File: src/rtl/vga_timing_gen_if.sv
// Raster timing bundle: run enable toward the generator, pixel strobe, coordinates and sync/strobe outputs back.
interface vga_timing_gen_if #(
  parameter int CW  = 10,
  parameter int FCW = 8
);
  logic           en;
  logic           pix_ce;
  logic [CW-1:0]  x;
  logic [CW-1:0]  y;
  logic           active;
  logic           hsync;
  logic           vsync;
  logic           line_start;
  logic           frame_start;
  logic [FCW-1:0] frame_count;

  modport master (
    input  en,
    output pix_ce, x, y, active, hsync, vsync, line_start, frame_start, frame_count
  );

  modport slave (
    output en,
    input  pix_ce, x, y, active, hsync, vsync, line_start, frame_start, frame_count
  );
endinterface

File: src/rtl/vga_timing_gen.sv
// Raster timing generator: pixel enable from clk, h/v counters, registered decode + PIPE delay stages.
// Outputs lag counter state by 1+PIPE clk; en low freezes counters, holds outputs and drops strobes.
module vga_timing_gen #(
  parameter int CLK_DIV  = 2,
  parameter int H_ACTIVE = 640,
  parameter int H_FP     = 16,
  parameter int H_SYNC   = 96,
  parameter int H_BP     = 48,
  parameter int V_ACTIVE = 480,
  parameter int V_FP     = 10,
  parameter int V_SYNC   = 2,
  parameter int V_BP     = 33,
  parameter bit HS_POL   = 1'b0,
  parameter bit VS_POL   = 1'b0,
  parameter int CW       = 10,
  parameter int FCW      = 8,
  parameter int PIPE     = 0
) (
  input  logic             clk,
  input  logic             rst,
  vga_timing_gen_if.master tim
);

  localparam int H_TOTAL = H_ACTIVE + H_FP + H_SYNC + H_BP;
  localparam int V_TOTAL = V_ACTIVE + V_FP + V_SYNC + V_BP;
  localparam int DW      = (CLK_DIV > 1) ? $clog2(CLK_DIV) : 1;

  localparam logic [DW-1:0] DIV_LAST = DW'(CLK_DIV - 1);
  localparam logic [CW-1:0] H_LAST   = CW'(H_TOTAL - 1);
  localparam logic [CW-1:0] V_LAST   = CW'(V_TOTAL - 1);

  // One extra bit so a sync end equal to 2^CW still compares correctly.
  localparam logic [CW:0] H_ACT_E = (CW+1)'(H_ACTIVE);
  localparam logic [CW:0] H_SS_E  = (CW+1)'(H_ACTIVE + H_FP);
  localparam logic [CW:0] H_SE_E  = (CW+1)'(H_ACTIVE + H_FP + H_SYNC);
  localparam logic [CW:0] V_ACT_E = (CW+1)'(V_ACTIVE);
  localparam logic [CW:0] V_SS_E  = (CW+1)'(V_ACTIVE + V_FP);
  localparam logic [CW:0] V_SE_E  = (CW+1)'(V_ACTIVE + V_FP + V_SYNC);

  typedef struct packed {
    logic [CW-1:0]  x;
    logic [CW-1:0]  y;
    logic           active;
    logic           hsync;
    logic           vsync;
    logic           line_start;
    logic           frame_start;
    logic [FCW-1:0] frame_count;
  } tim_t;

  localparam tim_t TIM_RST = '{
    x:           '0,
    y:           '0,
    active:      1'b0,
    hsync:       ~HS_POL,
    vsync:       ~VS_POL,
    line_start:  1'b0,
    frame_start: 1'b0,
    frame_count: '0
  };

  logic [DW-1:0]  div_q, div_d;
  logic [CW-1:0]  hc_q, hc_d;
  logic [CW-1:0]  vc_q, vc_d;
  logic [FCW-1:0] fc_q, fc_d;
  logic           fresh_q, fresh_d;
  logic           pix_ce;
  logic [CW:0]    hx, vx;
  tim_t           dec_d;
  tim_t           pipe_q [0:PIPE];

  assign pix_ce = tim.en && (div_q == DIV_LAST) && !rst;
  assign hx     = {1'b0, hc_q};
  assign vx     = {1'b0, vc_q};

  always_comb begin
    div_d = div_q;
    hc_d  = hc_q;
    vc_d  = vc_q;
    fc_d  = fc_q;
    if (tim.en) begin
      div_d = (div_q == DIV_LAST) ? '0 : div_q + 1'b1;
    end
    if (pix_ce) begin
      if (hc_q != H_LAST) begin
        hc_d = hc_q + 1'b1;
      end else begin
        hc_d = '0;
        if (vc_q != V_LAST) begin
          vc_d = vc_q + 1'b1;
        end else begin
          vc_d = '0;
          fc_d = fc_q + 1'b1;
        end
      end
    end
  end

  // fresh marks a counter position not yet shown on an enabled clk, so strobes fire once per pixel.
  always_comb begin
    fresh_d = fresh_q;
    if (pix_ce) begin
      fresh_d = 1'b1;
    end else if (tim.en) begin
      fresh_d = 1'b0;
    end
  end

  always_ff @(posedge clk) begin
    if (rst) begin
      div_q   <= '0;
      hc_q    <= '0;
      vc_q    <= '0;
      fc_q    <= '0;
      fresh_q <= 1'b1;
    end else begin
      div_q   <= div_d;
      hc_q    <= hc_d;
      vc_q    <= vc_d;
      fc_q    <= fc_d;
      fresh_q <= fresh_d;
    end
  end

  always_comb begin
    dec_d             = pipe_q[0];
    dec_d.line_start  = 1'b0;
    dec_d.frame_start = 1'b0;
    if (tim.en) begin
      dec_d.x           = hc_q;
      dec_d.y           = vc_q;
      dec_d.active      = (hx < H_ACT_E) && (vx < V_ACT_E);
      dec_d.hsync       = ((hx >= H_SS_E) && (hx < H_SE_E)) ? HS_POL : ~HS_POL;
      dec_d.vsync       = ((vx >= V_SS_E) && (vx < V_SE_E)) ? VS_POL : ~VS_POL;
      dec_d.line_start  = fresh_q && (hc_q == '0);
      dec_d.frame_start = fresh_q && (hc_q == '0) && (vc_q == '0);
      dec_d.frame_count = fc_q;
    end
  end

  // Delay stages shift every clk regardless of en so the added latency is exact.
  always_ff @(posedge clk) begin
    if (rst) begin
      for (int i = 0; i <= PIPE; i++) begin
        pipe_q[i] <= TIM_RST;
      end
    end else begin
      pipe_q[0] <= dec_d;
      for (int i = 1; i <= PIPE; i++) begin
        pipe_q[i] <= pipe_q[i-1];
      end
    end
  end

  assign tim.pix_ce      = pix_ce;
  assign tim.x           = pipe_q[PIPE].x;
  assign tim.y           = pipe_q[PIPE].y;
  assign tim.active      = pipe_q[PIPE].active;
  assign tim.hsync       = pipe_q[PIPE].hsync;
  assign tim.vsync       = pipe_q[PIPE].vsync;
  assign tim.line_start  = pipe_q[PIPE].line_start;
  assign tim.frame_start = pipe_q[PIPE].frame_start;
  assign tim.frame_count = pipe_q[PIPE].frame_count;

endmodule

File: src/flat_wrapper.sv
// flat-port wrapper written by rule: the top's interface ports become plain ports
module vga_timing_gen_flat 
#(
  parameter int CLK_DIV  = 2,
  parameter int H_ACTIVE = 640,
  parameter int H_FP     = 16,
  parameter int H_SYNC   = 96,
  parameter int H_BP     = 48,
  parameter int V_ACTIVE = 480,
  parameter int V_FP     = 10,
  parameter int V_SYNC   = 2,
  parameter int V_BP     = 33,
  parameter bit HS_POL   = 1'b0,
  parameter bit VS_POL   = 1'b0,
  parameter int CW       = 10,
  parameter int FCW      = 8,
  parameter int PIPE     = 0
)
  (clk, rst, tim_en, tim_pix_ce, tim_x, tim_y, tim_active, tim_hsync, tim_vsync, tim_line_start, tim_frame_start, tim_frame_count);
  vga_timing_gen_if #(.CW(CW), .FCW(FCW)) tim_i ();
  input  logic clk;
  input  logic rst;
  input wire logic [$bits(tim_i.en)-1:0] tim_en;
  output wire logic [$bits(tim_i.pix_ce)-1:0] tim_pix_ce;
  output wire logic [$bits(tim_i.x)-1:0] tim_x;
  output wire logic [$bits(tim_i.y)-1:0] tim_y;
  output wire logic [$bits(tim_i.active)-1:0] tim_active;
  output wire logic [$bits(tim_i.hsync)-1:0] tim_hsync;
  output wire logic [$bits(tim_i.vsync)-1:0] tim_vsync;
  output wire logic [$bits(tim_i.line_start)-1:0] tim_line_start;
  output wire logic [$bits(tim_i.frame_start)-1:0] tim_frame_start;
  output wire logic [$bits(tim_i.frame_count)-1:0] tim_frame_count;
  assign tim_i.en = tim_en;
  assign tim_pix_ce = tim_i.pix_ce;
  assign tim_x = tim_i.x;
  assign tim_y = tim_i.y;
  assign tim_active = tim_i.active;
  assign tim_hsync = tim_i.hsync;
  assign tim_vsync = tim_i.vsync;
  assign tim_line_start = tim_i.line_start;
  assign tim_frame_start = tim_i.frame_start;
  assign tim_frame_count = tim_i.frame_count;
  vga_timing_gen #(.CLK_DIV(CLK_DIV), .H_ACTIVE(H_ACTIVE), .H_FP(H_FP), .H_SYNC(H_SYNC), .H_BP(H_BP), .V_ACTIVE(V_ACTIVE), .V_FP(V_FP), .V_SYNC(V_SYNC), .V_BP(V_BP), .HS_POL(HS_POL), .VS_POL(VS_POL), .CW(CW), .FCW(FCW), .PIPE(PIPE)) u_core (.clk(clk), .rst(rst), .tim(tim_i));
endmodule
File: config.mk
export PLATFORM = asap7
export DESIGN_NAME = vga_timing_gen_flat
export DESIGN_NICKNAME = d
export VERILOG_FILES = /design/src/rtl/vga_timing_gen_if.sv /design/src/rtl/vga_timing_gen.sv /design/src/flat_wrapper.sv
export SDC_FILE = /design/constraint.sdc
export NUM_CORES = 1
export LEC_CHECK = 0
export ABC_AREA = 1
export BUFFER_PORTS_ARGS = -buffer_cell BUFx2_ASAP7_75t_R
export CAP_MARGIN = 0
export CORE_ASPECT_RATIO = 0.6
export CORE_UTILIZATION = 50
export CORNER = TC
export DETAILED_ROUTE_END_ITERATION = 10
export HOLD_SLACK_MARGIN = 15.0
export PLACE_DENSITY = 0.76
export SLEW_MARGIN = 20
export SYNTH_ARGS = -nofsm -noshare
export SYNTH_HDL_FRONTEND = slang
export SYNTH_SLANG_ARGS = --single-unit
File: constraint.sdc
# times in ps, capacitances in fF
create_clock -name clk -period 230 [get_ports clk]
set_input_delay 34.5 -clock clk [delete_from_list [all_inputs] [get_ports clk]]
set_output_delay 34.5 -clock clk [all_outputs]
set_load 0.5 [all_outputs]
File: asap7_excerpts/config.mk
# From asap7/config.mk (excerpt)
# The design's config.mk overrides what is set with ?=.
export DONT_USE_CELLS          = *x1p*_ASAP7* *xp*_ASAP7*
export DONT_USE_CELLS          += SDF* ICG*
export PLACE_DENSITY ?= 0.60
export MIN_ROUTING_LAYER       ?= M2
export MIN_CLK_ROUTING_LAYER   ?= M4
export MAX_ROUTING_LAYER       ?= M7
File: asap7_excerpts/tech.lef
# From asap7/lef/asap7_tech_1x_201209.lef (excerpt)
LAYER M2
  TYPE ROUTING ;
  DIRECTION HORIZONTAL ;
  WIDTH 0.018 ;
  PITCH 0.045 0.036 ;
END M2
LAYER M3
  TYPE ROUTING ;
  DIRECTION VERTICAL ;
  PITCH 0.036 ;
  WIDTH 0.018 ;
END M3
LAYER M4
  TYPE ROUTING ;
  DIRECTION HORIZONTAL ;
  PITCH 0.048 ;
  WIDTH 0.024 ;
END M4
LAYER M5
  TYPE ROUTING ;
  DIRECTION VERTICAL ;
  PITCH 0.048 ;
  WIDTH 0.024 ;
END M5
LAYER M6
  TYPE ROUTING ;
  DIRECTION HORIZONTAL ;
  PITCH 0.064 ;
  WIDTH 0.032 ;
END M6
LAYER M7
  TYPE ROUTING ;
  DIRECTION VERTICAL ;
  PITCH 0.064 ;
  WIDTH 0.032 ;
  TYPE ROUTING ;
  DIRECTION VERTICAL ;
END M7
# From asap7/lef/asap7sc7p5t_28_R_1x_220121a.lef (excerpt)
SITE asap7sc7p5t
  CLASS CORE ;
  SIZE 0.054 BY 0.270 ;
END asap7sc7p5t
File: asap7_excerpts/setRC.tcl
# From asap7/setRC.tcl (excerpt)
# Resistance in kohm and capacitance in fF, per um of wire. Final timing uses extracted values instead.
set_layer_rc -layer M2 -resistance 4.62311E-02 -capacitance 1.84542E-01
set_layer_rc -layer M3 -resistance 3.63251E-02 -capacitance 1.53955E-01
set_layer_rc -layer M4 -resistance 2.03083E-02 -capacitance 1.89434E-01
set_layer_rc -layer M5 -resistance 1.93005E-02 -capacitance 1.71593E-01
set_layer_rc -layer M6 -resistance 1.18619E-02 -capacitance 1.76146E-01
set_layer_rc -layer M7 -resistance 1.25311E-02 -capacitance 1.47030E-01
set_wire_rc -signal -resistance 3.23151E-02 -capacitance 1.73323E-01
set_wire_rc -clock -resistance 5.13971E-02 -capacitance 1.44549E-01
File: asap7_excerpts/cells.lib
/* An excerpt, not the whole library; the values are those that the flow read. It holds, for a
   selection of cell families, the type with the most total area after synthesis (run 1). It also
   covers part of the worst setup path after layout (run 1). Delay tables are given for some arcs of
   that path, cut to the rows and columns near its slews and loads. Where several tables fit an
   arc's edges, the slowest sets its delay; tables that set no delay on this path are left out. All
   files have the units and conditions of the first. Other cells, attributes and tables are omitted.
   */
/* asap7/lib/NLDM/asap7sc7p5t_AO_RVT_TT_nldm_211120.lib.gz */
library (asap7sc7p5t_AO_RVT_TT_nldm_211120) {
  delay_model : table_lookup;
  capacitive_load_unit (1,ff);
  leakage_power_unit : "1pW";
  time_unit : "1ps";
  voltage_unit : "1V";
  input_threshold_pct_fall : 50;
  input_threshold_pct_rise : 50;
  nom_temperature : 25;
  nom_voltage : 0.7;
  output_threshold_pct_fall : 50;
  output_threshold_pct_rise : 50;
  slew_lower_threshold_pct_fall : 10;
  slew_lower_threshold_pct_rise : 10;
  slew_upper_threshold_pct_fall : 90;
  slew_upper_threshold_pct_rise : 90;
  operating_conditions (PVT_0P7V_25C) {
    process : 1;
    temperature : 25;
    voltage : 0.7;
  }
  lu_table_template (delay_template_7x7_x1) {
    variable_1 : input_net_transition;
    variable_2 : total_output_net_capacitance;
  }
  cell (AOI21x1_ASAP7_75t_R) {
    area : 0.11664;
    pin (Y) {
      direction : output;
      function : "(!A1 * !B) + (!A2 * !B)";
      timing () {
        related_pin : "B";
        timing_sense : negative_unate;
        timing_type : combinational;
        when : "(A1 * !A2)";
        cell_rise (delay_template_7x7_x1) {
          index_1 ("10, 20, 40");
          index_2 ("0.36, 0.72, 1.44");
          values ( \
            "10.3047, 11.7541, 14.7002", \
            "13.0771, 14.8806, 17.9231", \
            "16.8376, 19.17, 23.2923" \
          );
        }
      }
    }
    pin (A1) {
      direction : input;
      capacitance : 1.11252;
    }
    pin (A2) {
      direction : input;
      capacitance : 0.963289;
    }
    pin (B) {
      direction : input;
      capacitance : 1.13437;
    }
  }
}
/* asap7/lib/NLDM/asap7sc7p5t_INVBUF_RVT_TT_nldm_220122.lib.gz */
library (asap7sc7p5t_INVBUF_RVT_TT_nldm_211120) {
  lu_table_template (delay_template_7x7_x1) {
    variable_1 : input_net_transition;
    variable_2 : total_output_net_capacitance;
  }
  cell (BUFx6f_ASAP7_75t_R) {
    area : 0.1458;
    pin (Y) {
      direction : output;
      function : "A";
      timing () {
        related_pin : "A";
        timing_sense : positive_unate;
        timing_type : combinational;
        cell_fall (delay_template_7x7_x1) {
          index_1 ("10, 20");
          index_2 ("2.88, 5.76");
          values ( \
            "17.6858, 19.9362", \
            "21.2604, 23.4789" \
          );
        }
      }
    }
    pin (A) {
      direction : input;
      capacitance : 1.20287;
    }
  }
  cell (INVx1_ASAP7_75t_R) {
    area : 0.04374;
    leakage_power () {
      value : 51.1588;
    }
    pin (Y) {
      direction : output;
      function : "!A";
    }
    pin (A) {
      direction : input;
      capacitance : 0.619928;
    }
  }
  cell (INVx2_ASAP7_75t_R) {
    area : 0.05832;
    pin (Y) {
      direction : output;
      function : "!A";
      timing () {
        related_pin : "A";
        timing_sense : negative_unate;
        timing_type : combinational;
        cell_fall (delay_template_7x7_x1) {
          index_1 ("20, 40, 80");
          index_2 ("1.44, 2.88");
          values ( \
            "9.59509, 12.9774", \
            "12.5998, 17.2747", \
            "16.4394, 22.9061" \
          );
        }
      }
    }
    pin (A) {
      direction : input;
      capacitance : 1.19281;
    }
  }
}
/* asap7/lib/NLDM/asap7sc7p5t_OA_RVT_TT_nldm_211120.lib.gz */
library (asap7sc7p5t_OA_RVT_TT_nldm_211120) {
  cell (OA21x2_ASAP7_75t_R) {
    area : 0.10206;
    leakage_power () {
      value : 177.822;
    }
    pin (Y) {
      direction : output;
      function : "(A1 * B) + (A2 * B)";
    }
    pin (A1) {
      direction : input;
      capacitance : 0.554684;
    }
    pin (A2) {
      direction : input;
      capacitance : 0.584891;
    }
    pin (B) {
      direction : input;
      capacitance : 0.572654;
    }
  }
}
/* asap7/lib/NLDM/asap7sc7p5t_SEQ_RVT_TT_nldm_220123.lib */
library (asap7sc7p5t_SEQ_RVT_TT_nldm_220123) {
  lu_table_template (delay_template_7x7) {
    variable_1 : input_net_transition;
    variable_2 : total_output_net_capacitance;
  }
  cell (DFFHQNx1_ASAP7_75t_R) {
    area : 0.2916;
    leakage_power () {
      value : 229.737;
    }
    pin (QN) {
      direction : output;
      function : "IQN";
      timing () {
        related_pin : "CLK";
        timing_sense : non_unate;
        timing_type : rising_edge;
        cell_rise (delay_template_7x7) {
          index_1 ("10, 20, 40, 80");
          index_2 ("1.44, 2.88, 5.76");
          values ( \
            "53.4897, 61.4278, 74.7336", \
            "56.7494, 64.6866, 77.9935", \
            "62.1524, 70.0953, 83.3979", \
            "69.5804, 77.5282, 90.8352" \
          );
        }
      }
    }
    pin (CLK) {
      direction : input;
      capacitance : 0.474736;
    }
    pin (D) {
      direction : input;
      capacitance : 0.558822;
    }
    ff (IQN,IQNN) {
      clocked_on : "CLK";
      next_state : "!D";
    }
  }
}
/* asap7/lib/NLDM/asap7sc7p5t_SIMPLE_RVT_TT_nldm_211120.lib.gz */
library (asap7sc7p5t_SIMPLE_RVT_TT_nldm_211120) {
  lu_table_template (delay_template_7x7_x1) {
    variable_1 : input_net_transition;
    variable_2 : total_output_net_capacitance;
  }
  cell (NAND3x2_ASAP7_75t_R) {
    area : 0.2916;
    pin (Y) {
      direction : output;
      function : "(!A) + (!B) + (!C)";
      timing () {
        related_pin : "A";
        timing_sense : negative_unate;
        timing_type : combinational;
        cell_rise (delay_template_7x7_x1) {
          index_1 ("10, 20");
          index_2 ("5.76, 11.52");
          values ( \
            "20.9829, 32.7412", \
            "24.4955, 36.3726" \
          );
        }
      }
    }
    pin (A) {
      direction : input;
      capacitance : 2.64384;
    }
    pin (B) {
      direction : input;
      capacitance : 2.58437;
    }
    pin (C) {
      direction : input;
      capacitance : 2.38467;
    }
  }
  cell (NOR2x1_ASAP7_75t_R) {
    area : 0.08748;
    leakage_power () {
      value : 82.0628;
    }
    pin (Y) {
      direction : output;
      function : "(!A * !B)";
      timing () {
        related_pin : "B";
        timing_sense : negative_unate;
        timing_type : combinational;
        cell_fall (delay_template_7x7_x1) {
          index_1 ("20, 40");
          index_2 ("1.44, 2.88, 5.76");
          values ( \
            "14.8341, 19.867, 29.299", \
            "19.5744, 26.2043, 36.3938" \
          );
        }
      }
    }
    pin (A) {
      direction : input;
      capacitance : 1.00136;
    }
    pin (B) {
      direction : input;
      capacitance : 1.01718;
    }
  }
}
# Word level (Yosys, flattened, before mapping)
# Memory sizes are Yosys's and may differ from the RTL's.
# Cells that the tools add are included.
dict set report classes {
  n_addsub 4
  magnitude_cmp 6
  n_eq_ne 2
  muxes 11
  n_bitwise 2
  n_reduce_logical 14
}
# cell n
set op_table {}
lappend op_table {{$mux W33} 2}
lappend op_table {{$reduce_or A33 Y1} 1}
lappend op_table {{$add A10 B1 Y10 const B} 2}
lappend op_table {{$logic_not A10 Y1} 2}
lappend op_table {{$lt A10 B10 Y1 const B} 2}
lappend op_table {{$lt A10 B9 Y1 const B} 2}
lappend op_table {{$mux W10} 2}
lappend op_table {{$ne A10 B10 Y1 const B} 2}
lappend op_table {{$ge A10 B10 Y1 const B} 1}
lappend op_table {{$ge A10 B9 Y1 const B} 1}
lappend op_table {{$add A8 B1 Y8 const B} 1}
lappend op_table {{$logic_and A1 B1 Y1} 7}
lappend op_table {{$mux W1} 7}
lappend op_table {{$reduce_and A3 Y1} 1}
lappend op_table {{$not A1 Y1} 2}
lappend op_table {{$reduce_and A2 Y1} 1}
lappend op_table {{$reduce_or A2 Y1} 1}
lappend op_table {{$add A1 B1 Y1 const B} 1}
lappend op_table {{$logic_not A1 Y1} 1}
dict set report totals {
  reg_bits 30
  ramBits 33
  inputBits 3
  out_inout_bits 34
  elab_cells 45
  mem_count 1
}
# name words width rd rd_clocked_by_memory_dff write_ports line_no
set memory_table {}
lappend memory_table {u_core.pipe_q 1 33 1 0 1 vga_timing_gen.sv:70} ;# tim_t pipe_q [0:PIPE];

# Longest topological paths before layout
# Gate-level depths: netlist (run 1).
dict set report logic_depth {
  depth_word 5
  depth_mapped 9
  depth_no_buf 8
}

# Worst setup path before layout (run 1)
# OpenSTA, ideal clock, no wires.
dict set report synth_path {
  path_kind {reg2reg}
  start {reg u_core.hc_q[8]}
  end {reg u_core.fc_q[0]}
  setup_time_ps 20.5
  arrival_time_ps 242.7
  t_required_ps 209.5
  path_slack_ps -33.2
  path_stages_with_launch 8
  n_path_buf 0
  synth_period_minus_slack_ps 263.2
  path_cell_list {DFFHQNx1 INVx3 NAND2x1 NOR2x1 NAND3x2 NOR2x1 AND2x2 NOR2x1}
}
dict set report synth_via {
  elab_chain_cells 3
}
# element line_no
set synth_lines {}
lappend synth_lines {{from (decl)} vga_timing_gen.sv:63} ;# logic [CW-1:0] hc_q, hc_d;
lappend synth_lines {{from (signal assigned)} vga_timing_gen.sv:112} ;# hc_q <= '0;
lappend synth_lines {{from (signal assigned)} vga_timing_gen.sv:118} ;# hc_q <= hc_d;
lappend synth_lines {{$ne A10 B10 Y1} vga_timing_gen.sv:85} ;# if (hc_q != H_LAST) begin
lappend synth_lines {{$not A1 Y1 (no line)} n/a}
lappend synth_lines {{$reduce_and A3 Y1 (no line)} n/a}
lappend synth_lines {{to (signal assigned)} vga_timing_gen.sv:114} ;# fc_q <= '0;
lappend synth_lines {{to (signal assigned)} vga_timing_gen.sv:120} ;# fc_q <= fc_d;
lappend synth_lines {{to (decl)} vga_timing_gen.sv:65} ;# logic [FCW-1:0] fc_q, fc_d;
# No other way between the ends.
# A chain may end at the register's enable or synchronous reset.

# Worst setup path in the final report (run 1)
dict set report layout_path {
  start {reg u_core.div_q}
  end {reg u_core.hc_q[9]}
}
dict set report layout_via {
  elab_chain_cells 2
}
# element line_no
set layout_lines {}
lappend layout_lines {{from (decl)} vga_timing_gen.sv:62} ;# logic [DW-1:0] div_q, div_d;
lappend layout_lines {{from (signal assigned)} vga_timing_gen.sv:117} ;# div_q <= div_d;
lappend layout_lines {{$logic_and A1 B1 Y1 (2 in a row)} vga_timing_gen.sv:72} ;# assign pix_ce = tim.en && (div_q == DIV_LAST) && !rst;
# No other way between the ends.

# Use of the excerpt's cells after synthesis (run 1)
# cell n area_um2
set synth_cell_usage {}
lappend synth_cell_usage {DFFHQNx1 63 18.371}
lappend synth_cell_usage {OA21x2 47 4.797}
lappend synth_cell_usage {INVx1 64 2.799}
lappend synth_cell_usage {NOR2x1 32 2.799}
lappend synth_cell_usage {AOI21x1 23 2.683}
lappend synth_cell_usage {NAND3x2 3 0.875}
lappend synth_cell_usage {BUFx6f 2 0.292}
lappend synth_cell_usage {INVx2 1 0.058}
lappend synth_cell_usage {{other types (22)} 133 14.084}
lappend synth_cell_usage {{all cells} 368 46.758}

# Worst setup path after layout (run 1), arc by arc
# Extracted parasitics: loads include the wires, and delays are computed at the effective capacitance, not at the whole load.
dict set report layout_path_start {
  path_kind {reg2reg}
  launch_clk_at_ps 63.3
}
# cell pins edge_in_out wire_delay_in_ps input_slew_ps output_load_fF cell_delay_ps
set layout_path_arcs {}
lappend layout_path_arcs {DFFHQNx1 {CLK -> QN} {rise -> rise} 0.0 22.6 1.98 60.4}
lappend layout_path_arcs {INVx2 {A -> Y} {rise -> fall} 0.1 29.7 2.69 14.4}
lappend layout_path_arcs {NAND3x2 {A -> Y} {fall -> rise} 0.2 16.2 6.28 23.8}
lappend layout_path_arcs {INVx6 {A -> Y} {rise -> fall} 0.9 41.6 4.20 13.1}
lappend layout_path_arcs {BUFx6f {A -> Y} {fall -> fall} 0.2 14.1 3.79 19.6}
lappend layout_path_arcs {NAND2x1 {A -> Y} {fall -> rise} 0.6 9.5 1.29 14.3}
lappend layout_path_arcs {NOR2x1 {B -> Y} {rise -> fall} 0.1 22.9 1.77 16.7}
lappend layout_path_arcs {NOR2x1 {A -> Y} {fall -> rise} 0.1 19.1 3.17 23.0}
lappend layout_path_arcs {INVx1 {A -> Y} {rise -> fall} 0.8 44.4 1.23 17.0}
lappend layout_path_arcs {AOI21x1 {B -> Y} {fall -> rise} 0.1 18.8 0.61 14.0}
dict set report layout_path_end {
  arrival_time_ps 282.6
  t_required_ps 281.0
  path_slack_ps -1.6
}

==> metrics.md, run 1 <==
| Metric | Value |
|---|---|
| Setup repair after global routing missed its margin | `true` |
| Hold endpoint | `u_core.pipe_q[0][11]$_SDFFE_PP1P_` |
| Post-synthesis share of cell area spent on xor and xnor gates | `under 10%` |
| Cell Rows | `27` |
| Final Hold Fails | `0` |
| Post-Syn Instances | `368` |
| Cell type with the highest aggregate area in the netlist | `DFFHQNx1` |
| Count of boundary I/O pins | `37` |
| Post-synthesis cell area | `about 47 um^2` |
| Clock latency on the worst-skew pair | `64 ps` |
| Violated checks | `setup timing` |
| Worst Max-Slew Pin Slew | `116 ps` |
| Maximum clock insertion buffer count | `2` |
| Global route overflow | `0` |
| Detailed router's first-iteration violation count | `44` |
| Cell area power density | `12,500 nW/um^2` |
| Crit end category | `flop` |
| Detail Placement HPWL | `615 um` |
| Number of warnings printed during yosys synthesis | `1` |
| Critical path startpoint | `u_core.div_q$_SDFFE_PP0P_` |
| Avg Inst Size Synth | `0.127 um^2` |
| Count of vias placed by the detailed router | `3,279` |
| Number of diodes added for antenna fixing | `0` |
| Routed length per instance | `about 1.7 um` |
| Nets@finish | `450` |
| Wire length on M2 | `410 um` |
| Synthesized-area fraction occupied by ao, oa, aoi and oai cells | `23.8%` |
| Sequential-to-total area share from yosys stat | `39.3%` |
| Post-synth cell types | `30` |
| Required time of the critical path | `281 ps` |
| Status | `complete, but fails checks` |
| Number of levels in the clock H-tree | `3` |
| Share of final-layout standard cells stronger than drive strength 1 | `41.2%` |
| CTS tree | `done` |
| Origin of the worst min-delay path | `tim_en` |
| Die Area | `between 100 and 150 um^2` |
| Area of the core region | `around 91 um^2` |
| DRC violation count after routing | `0` |
| Max layer used | `M5` |
| Number of cells traversed by the worst hold path | `5` |
| Pin count of the biggest net entering global routing | `37` |
| Most frequent standard cell in the layout excluding fill and tap cells | `DFFHQNx1` |
| First-pass DRT Iterations | `3` |
| Adder-cell share of the synthesized area | `0%` |
| Design area | `57.1 um^2` |
| Arr. time, crit path | `between 200 and 300 ps` |
| M4 wirelength from detailed routing | `between 90 and 100 um` |
| # setup viols final | `6` |
| Total nets after synthesis | `371` |
| Clock sink count | `63` |
| Worst slew margin relative to its limit | `63.9%` |
| VDD IR max | `about 3.7 mV` |
| Die boundary height | `roughly 9.5 um` |
| Final worst setup slack | `-1.60 ps` |
| Biggest area contributors in the synthesized netlist | `DFFHQNx1 39%, OA21x2 10%, INVx1 6.0%` |
| Setup Crit Path Kind | `reg2reg` |
| Post-placement cell area | `53.4 um^2` |
| Number of port buffers | `36` |
| Cell Count Post-Placement | `480` |
| Largest family of logic cells by synthesized area | `simple AND/OR/NAND/NOR gates` |
| Number of pins with negative max-slew slack in the final report | `0` |
| Max Freq | `between 4000 and 5000 MHz` |
| Clock buffers created by TritonCTS | `9` |
| Global-route wire length before repair | `1400 um` |
| Leak | `57.0 nW` |
| Clock-pin transition on the worst setup and hold timing paths | `23 ps` |
| Initial standard-cell utilization of the core | `51.6%` |
| Total of fill cells in the finished design | `460` |
| Top library cells by usage in the layout, fill and taps aside | `63 x DFFHQNx1, 62 x INVx1, 47 x OA21x2` |
| Placer Congestion | `roughly 0.55` |
| Cell depth of the worst flop-to-flop path | `9` |
| Final clock skew | `3.82 ps` |
| Relative area change from synthesis to final layout | `22.0%` |
| Post-detailed-route via-to-cell ratio | `between 6 and 7` |
| Global router's overall resource usage | `8.17%` |
| Total power | `between 0.7 and 0.8 mW` |
| Crit Reg-Reg Startpoint | `u_core.div_q$_SDFFE_PP0P_` |
| Final critical delay including setup and external delays | `232 ps` |
| Vias in the first global route | `2,989` |
| Crit start category | `flop` |
| Share of the synthesized area in the top cell type | `about two fifths` |
| Maximum fanout count along the critical path | `4` |
| R2r endpoint | `u_core.hc_q[9]$_SDFFE_PP0P_` |
| Final period util | `101%` |
| FF+latch count, synth | `63` |
| Count of non-filler cells in the finished layout | `506` |
| Detail Route M3 WL | `348 um` |
| CTS Root Buffer Type | `BUFx4` |
| Worst setup slack for register-to-register paths | `-2 ps` |
| Final WL | `872 um` |
| Type of the worst min-delay path | `in2reg` |
| Share of synthesized cell area in and, or, nand and nor gates | `24.2%` |
| Antenna violation net count after detailed routing | `0` |
| Worst Hold Slack | `27.5 ps` |
| DIE WIDTH | `14.5 um` |
| Max-cap violations | `0` |
## how the worst max path moves through the flow
| stage | slack, ps | to |
|---|---|---|
| after floorplan | -19 | u_core.fc_q[1]$_SDFFE_PP0P_ |
| after global placement | -0.9 | u_core.fc_q[0]$_SDFFE_PP0P_ |
| after detailed placement | -4 | u_core.fc_q[0]$_SDFFE_PP0P_ |
| after CTS | -3 | u_core.vc_q[8]$_SDFFE_PP0P_ |
| after global routing | -9 | u_core.hc_q[9]$_SDFFE_PP0P_ |
| final | -2 | u_core.hc_q[9]$_SDFFE_PP0P_ |
## critical path, stage by stage, from the launching register on
cell and delay (ps):
DFFHQNx1 60, INVx2 14, NAND3x2 24, INVx6 13, BUFx6f 20, NAND2x1 14, NOR2x1 17, NOR2x1 23
INVx1 17, AOI21x1 14
## synth_stat cells, drive strengths merged
cell,count
INV,68
DFFHQN,63
OA21,47
NOR2,35
NAND2,29
AOI21,23
AO21,16
BUF,16
OAI21,16
AND3,13
AND2,11
NAND3,10
XOR2,9
NOR3,6
AND4,1
AND5,1
AOI211,1
AOI221,1
OR2,1
OR4,1
## where the power goes
part	internal (mW)	switching, mW	total, mW
clock network	0.183	0.133	0.316
registers	0.332	0.00351	0.335
logic	0.0315	0.0310	0.0626
## registers in the layout (all words and copies together), names as in the netlist
| name | count |
|---|---|
| u_core.fresh_q | 1 |
| u_core.div_q | 1 |
| u_core.hc_q | 10 |
| u_core.fc_q | 8 |
| u_core.pipe_q | 33 |
| u_core.vc_q | 10 |
## cell families (layout without fill, tap and decap cells)
logic type	count (synthesis)	count (layout)
AND/OR/NAND/NOR	108	108
AO/OA/AOI/OAI	104	104
buffers and inverters	84	168
flip-flops	63	63
XOR/XNOR	9	9
## layout make-up
type	count	area [um^2]	area share, %
tap	54	1.57	2.76
sequential	63	18.4	32.2
inverter	68	3.19	5.60
clock buffer	12	2.00	3.50
timing repair buffer	84	7.35	12.9
clock inverter	4	0.350	0.613
multi-input combinational	221	24.2	42.5
## routing by layer
metal  vias up  GRT usage (%)
M1        1320              -
M2        1769           21.0
M3         166           13.2
M4          24           3.58
M5           0           2.35
M6           0              0
M7           -              0
## stage by stage
step | setup slack, ps | TNS, ps | util (%)
after detailed placement | -3.96 | -6.31 | 59.0
after floorplan | -18.7 | -226 | -
after CTS | -3.22 | -11.1 | 62.6
final | -1.60 | -5.33 | 63.0
after global placement | -0.906 | -0.906 | 59.0
after global routing | -8.97 | -111 | 63.0
## timing repair
| item | CTS | global route |
|---|---|---|
| endpoints found under the hold margin | 1 | 0 |
| setup buffers | 6 | 2 |
| endpoints found under the setup margin | 12 | 20 |
| gates resized for setup | 3 | 4 |
| gates cloned | 0 | 1 |
| pin swaps | 7 | 8 |
| hold buffers | 1 | 0 |
Note: power is estimated with default switching activity, not from simulation.
==> inputs of run 2 (changes only) <==
--- a/config.mk
+++ b/config.mk
@@ -6,14 +6,14 @@
 export NUM_CORES = 1
 export LEC_CHECK = 0
 export ABC_AREA = 1
-export BUFFER_PORTS_ARGS = -buffer_cell BUFx2_ASAP7_75t_R
+export BUFFER_PORTS_ARGS = -buffer_cell BUFx4_ASAP7_75t_R
 export CAP_MARGIN = 0
-export CORE_ASPECT_RATIO = 0.6
+export CORE_ASPECT_RATIO = 0.8
 export CORE_UTILIZATION = 50
 export CORNER = TC
 export DETAILED_ROUTE_END_ITERATION = 10
 export HOLD_SLACK_MARGIN = 15.0
-export PLACE_DENSITY = 0.76
+export PLACE_DENSITY = 0.73
 export SLEW_MARGIN = 20
 export SYNTH_ARGS = -nofsm -noshare
 export SYNTH_HDL_FRONTEND = slang
==> constraint.sdc (replaced) <==
# times in ps, capacitances in fF
create_clock -name clk -period 266 [get_ports clk]
set_input_delay 39.9 -clock clk [delete_from_list [all_inputs] [get_ports clk]]
set_output_delay 39.9 -clock clk [all_outputs]
set_load 0.5 [all_outputs]
==> run 2 against run 1 <==
  * Largest cell class unchanged
  * Clock-buffer cell count up 1
  * Fmax down 9.5%
  * Clock power down 32%
  * Highest routed layer unchanged
  * Critical endpoint is now u_core.vc_q[2]$_SDFFE_PP0P_
  * The flow now finishes without violations
  * Utilization down 2.1 points
  * Sequential share of layout area up 1.4 points
==> metrics.md, run 2 (same netlist as run 1, synthesis figures left out) <==
| Metric | Value |
|---|---|
| Post-cts repair resize count | `0 (-3)` |
| Most frequent standard cell in the layout excluding fill and tap cells | `INVx1` |
| Arr. time, crit path | `310 ps (+28 ps)` |
| VDD IR max | `4.10 mV (+12%)` |
| Clock-pin transition on the worst setup and hold timing paths | `21 ps (-2 ps)` |
| Largest registers in the final layout | `u_core.pipe_q: 33 flops, u_core.hc_q: 10 flops, u_core.vc_q: 10 flops` |
| Number of hold-repair buffers added at the cts stage | `0 (-1)` |
| CTS Root Buffer Type | `BUFx4` |
| Most used cell along the critical path | `NAND3x1` |
| # setup viols final | `0 (-6)` |
| DRC violation count after routing | `0 (unchanged)` |
| Initial standard-cell utilization of the core | `52.0% (+0.34 points)` |
| Area of the core region | `89.9 um^2 (-0.66%)` |
| Detail Route M3 WL | `384 um (+10%)` |
| Final Hold Fails | `0 (unchanged)` |
| Slowest library cell on the worst path | `DFFHQNx1` |
| Setup repair after global routing missed its margin | `false` |
| Final WL | `825 um (-5.4%)` |
| Setup Crit Path Kind | `reg2reg` |
| Nets@finish | `425 (-5.6%)` |
| Number of levels in the clock H-tree | `3 (unchanged)` |
| Routed length per instance | `1.69 um (-1.9%)` |
| CP delay by family, top | `simple AND/OR/NAND/NOR gates` |
| Clock sink count | `63 (unchanged)` |
| Required time of the critical path | `321 ps (+39 ps)` |
| Cell Chain, Critical Path | `NAND3x1, NOR2x1, NAND3x2, BUFx3, INVx1, NAND3x1, AOI21x1` |
| Cell area power density | `10,300 nW/um^2 (-18%)` |
| Crit end category | `flop` |
| Pin count of the biggest net entering global routing | `37 (unchanged)` |
| Status | `completed` |
| Final clock skew | `4.13 ps (+0.306 ps)` |
| Final Core Density | `60.9% (-2.1 points)` |
| Worst slew margin relative to its limit | `62.0% (-1.9 points)` |
| Die boundary height | `10.6 um (+12%)` |
| Count of vias placed by the detailed router | `3,140 (-4.2%)` |
| Wire length on M2 | `347 um (-15%)` |
| M4 wirelength from detailed routing | `74 um (-20%)` |
| Die Area | `136 um^2 (-0.75%)` |
| Maximum fanout count along the critical path | `9 (+5)` |
| Global route overflow | `0 (unchanged)` |
| Number of port buffers | `36 (unchanged)` |
| Vias in the first global route | `2,977 (-0.40%)` |
| Crit start category | `flop` |
| Worst Max-Slew Pin Slew | `122 ps (+6.10 ps)` |
| Global-route wire length before repair | `1360 um (-2.9%)` |
| Antenna violation net count after detailed routing | `0 (unchanged)` |
| Cell Rows | `31 (+15%)` |
| Final critical delay including setup and external delays | `256 ps (+24.4 ps)` |
| Clock buffers created by TritonCTS | `9 (unchanged)` |
| CTS tree | `done` |
| Max-cap violations | `0 (unchanged)` |
| Detail Placement HPWL | `576 um (-6.2%)` |
| First-pass DRT Iterations | `2 (-1)` |
| Top library cells by usage in the layout, fill and taps aside | `64 x INVx1, 63 x DFFHQNx1, 47 x OA21x2` |
| Number of diodes added for antenna fixing | `0 (unchanged)` |
| DIE WIDTH | `12.8 um (-12%)` |
| Final period util | `96.2% (-4.5 points)` |
| Share of final-layout standard cells stronger than drive strength 1 | `35.9% (-5.2 points)` |
| Number of flip-flops in the largest register | `33 (unchanged)` |
| Register containing the most flip-flops in the final layout | `u_core.pipe_q` |
| Type of the worst min-delay path | `in2reg` |
| Setup TNS after final layout | `0 ps (+5.33 ps)` |
| Number of pins with negative max-slew slack in the final report | `0 (unchanged)` |
| WP buf/inv | `2 (-2)` |
| Slowest Stage Delay on Critical Path | `69 ps (+8 ps)` |
| Maximum clock insertion buffer count | `2 (unchanged)` |
| Leak | `51.9 nW (-9.0%)` |
| Post-detailed-route via-to-cell ratio | `6.43 (-0.71%)` |
| Relative area change from synthesis to final layout | `17.1%` |
| Placer Congestion | `0.522 (-4.7%)` |
| Max Freq | `3910 MHz (-9.5%)` |
| Global router's overall resource usage | `7.73% (-0.44 points)` |
| Detailed router's first-iteration violation count | `55 (+25%)` |
| Count of boundary I/O pins | `37 (unchanged)` |
| Clock latency on the worst-skew pair | `61 ps (-3 ps)` |
==> run 2: timing repair <==
item,CTS,global route
setup endpoints to repair,1,1
setup buffers,1,1
pin swaps,1,0
endpoints found under the hold margin,0,0
==> run 2: stage by stage <==
| stage | total power, mW | std cells | hold slack, ps | worst slack [ps] | area, um^2 |
|---|---|---|---|---|---|
| after floorplan | 0.342 | 368 | 58.7 | 2.76 | 46.8 |
| after global placement | 0.358 | 471 | 64.3 | 15.8 | 52.8 |
| after detailed placement | 0.358 | 471 | 64.6 | 16.0 | 52.8 |
| after CTS | 0.565 | 487 | 27.7 | 7.60 | 54.7 |
| after global routing | 0.576 | 488 | 27.3 | 3.64 | 54.8 |
| final | 0.563 | 488 | 28.3 | 10.0 | 54.8 |
==> run 2: tightest hold or removal path, delay by kind of cell <==
kind	cells	cell delay [ps]
buffers and inverters	1	25
AO/OA/AOI/OAI	1	16
AND/OR/NAND/NOR	2	22
==> run 2: area by class of cell <==
type / instances / area (um^2)
Clock buffer: 13 / 1.62
Clock inverter: 2 / 0.146
Fill cell: 468 / 35.2
Inverter: 68 / 3.15
Multi-Input combinational cell: 221 / 23.9
Sequential cell: 63 / 18.4
Tap cell: 62 / 1.81
Timing Repair Buffer: 59 / 5.80
==> run 2: path summary, 6_finish.rpt <==
path	cells past startpoint	to	from	slack, ps
max	7	u_core.vc_q[2]$_SDFFE_PP0P_	u_core.hc_q[5]$_SDFFE_PP0P_	10
min	4	u_core.pipe_q[0][11]$_SDFFE_PP1P_	rst	28
min reg2reg	1	u_core.pipe_q[0][13]$_SDFFE_PP0P_	u_core.vc_q[0]$_SDFFE_PP0P_	64
max reg2reg	7	u_core.vc_q[2]$_SDFFE_PP0P_	u_core.hc_q[5]$_SDFFE_PP0P_	10
==> run 2: metal layers <==
layer,vias up,GRT usage [%],share of wire [%]
M2,1706,17.9,42
M4,24,3.23,9.0
M5,0,1.80,2.2
M1,1270,-,-
M6,0,0,0
M3,140,14.8,47
M7,-,0,0
==> run 2: where the power goes <==
group          leakage [nW]  switching, mW  total, mW  internal, mW
logic                  35.7         0.0264     0.0573        0.0308
registers              14.0        0.00303      0.290         0.287
clock network          2.22         0.0999      0.215         0.115
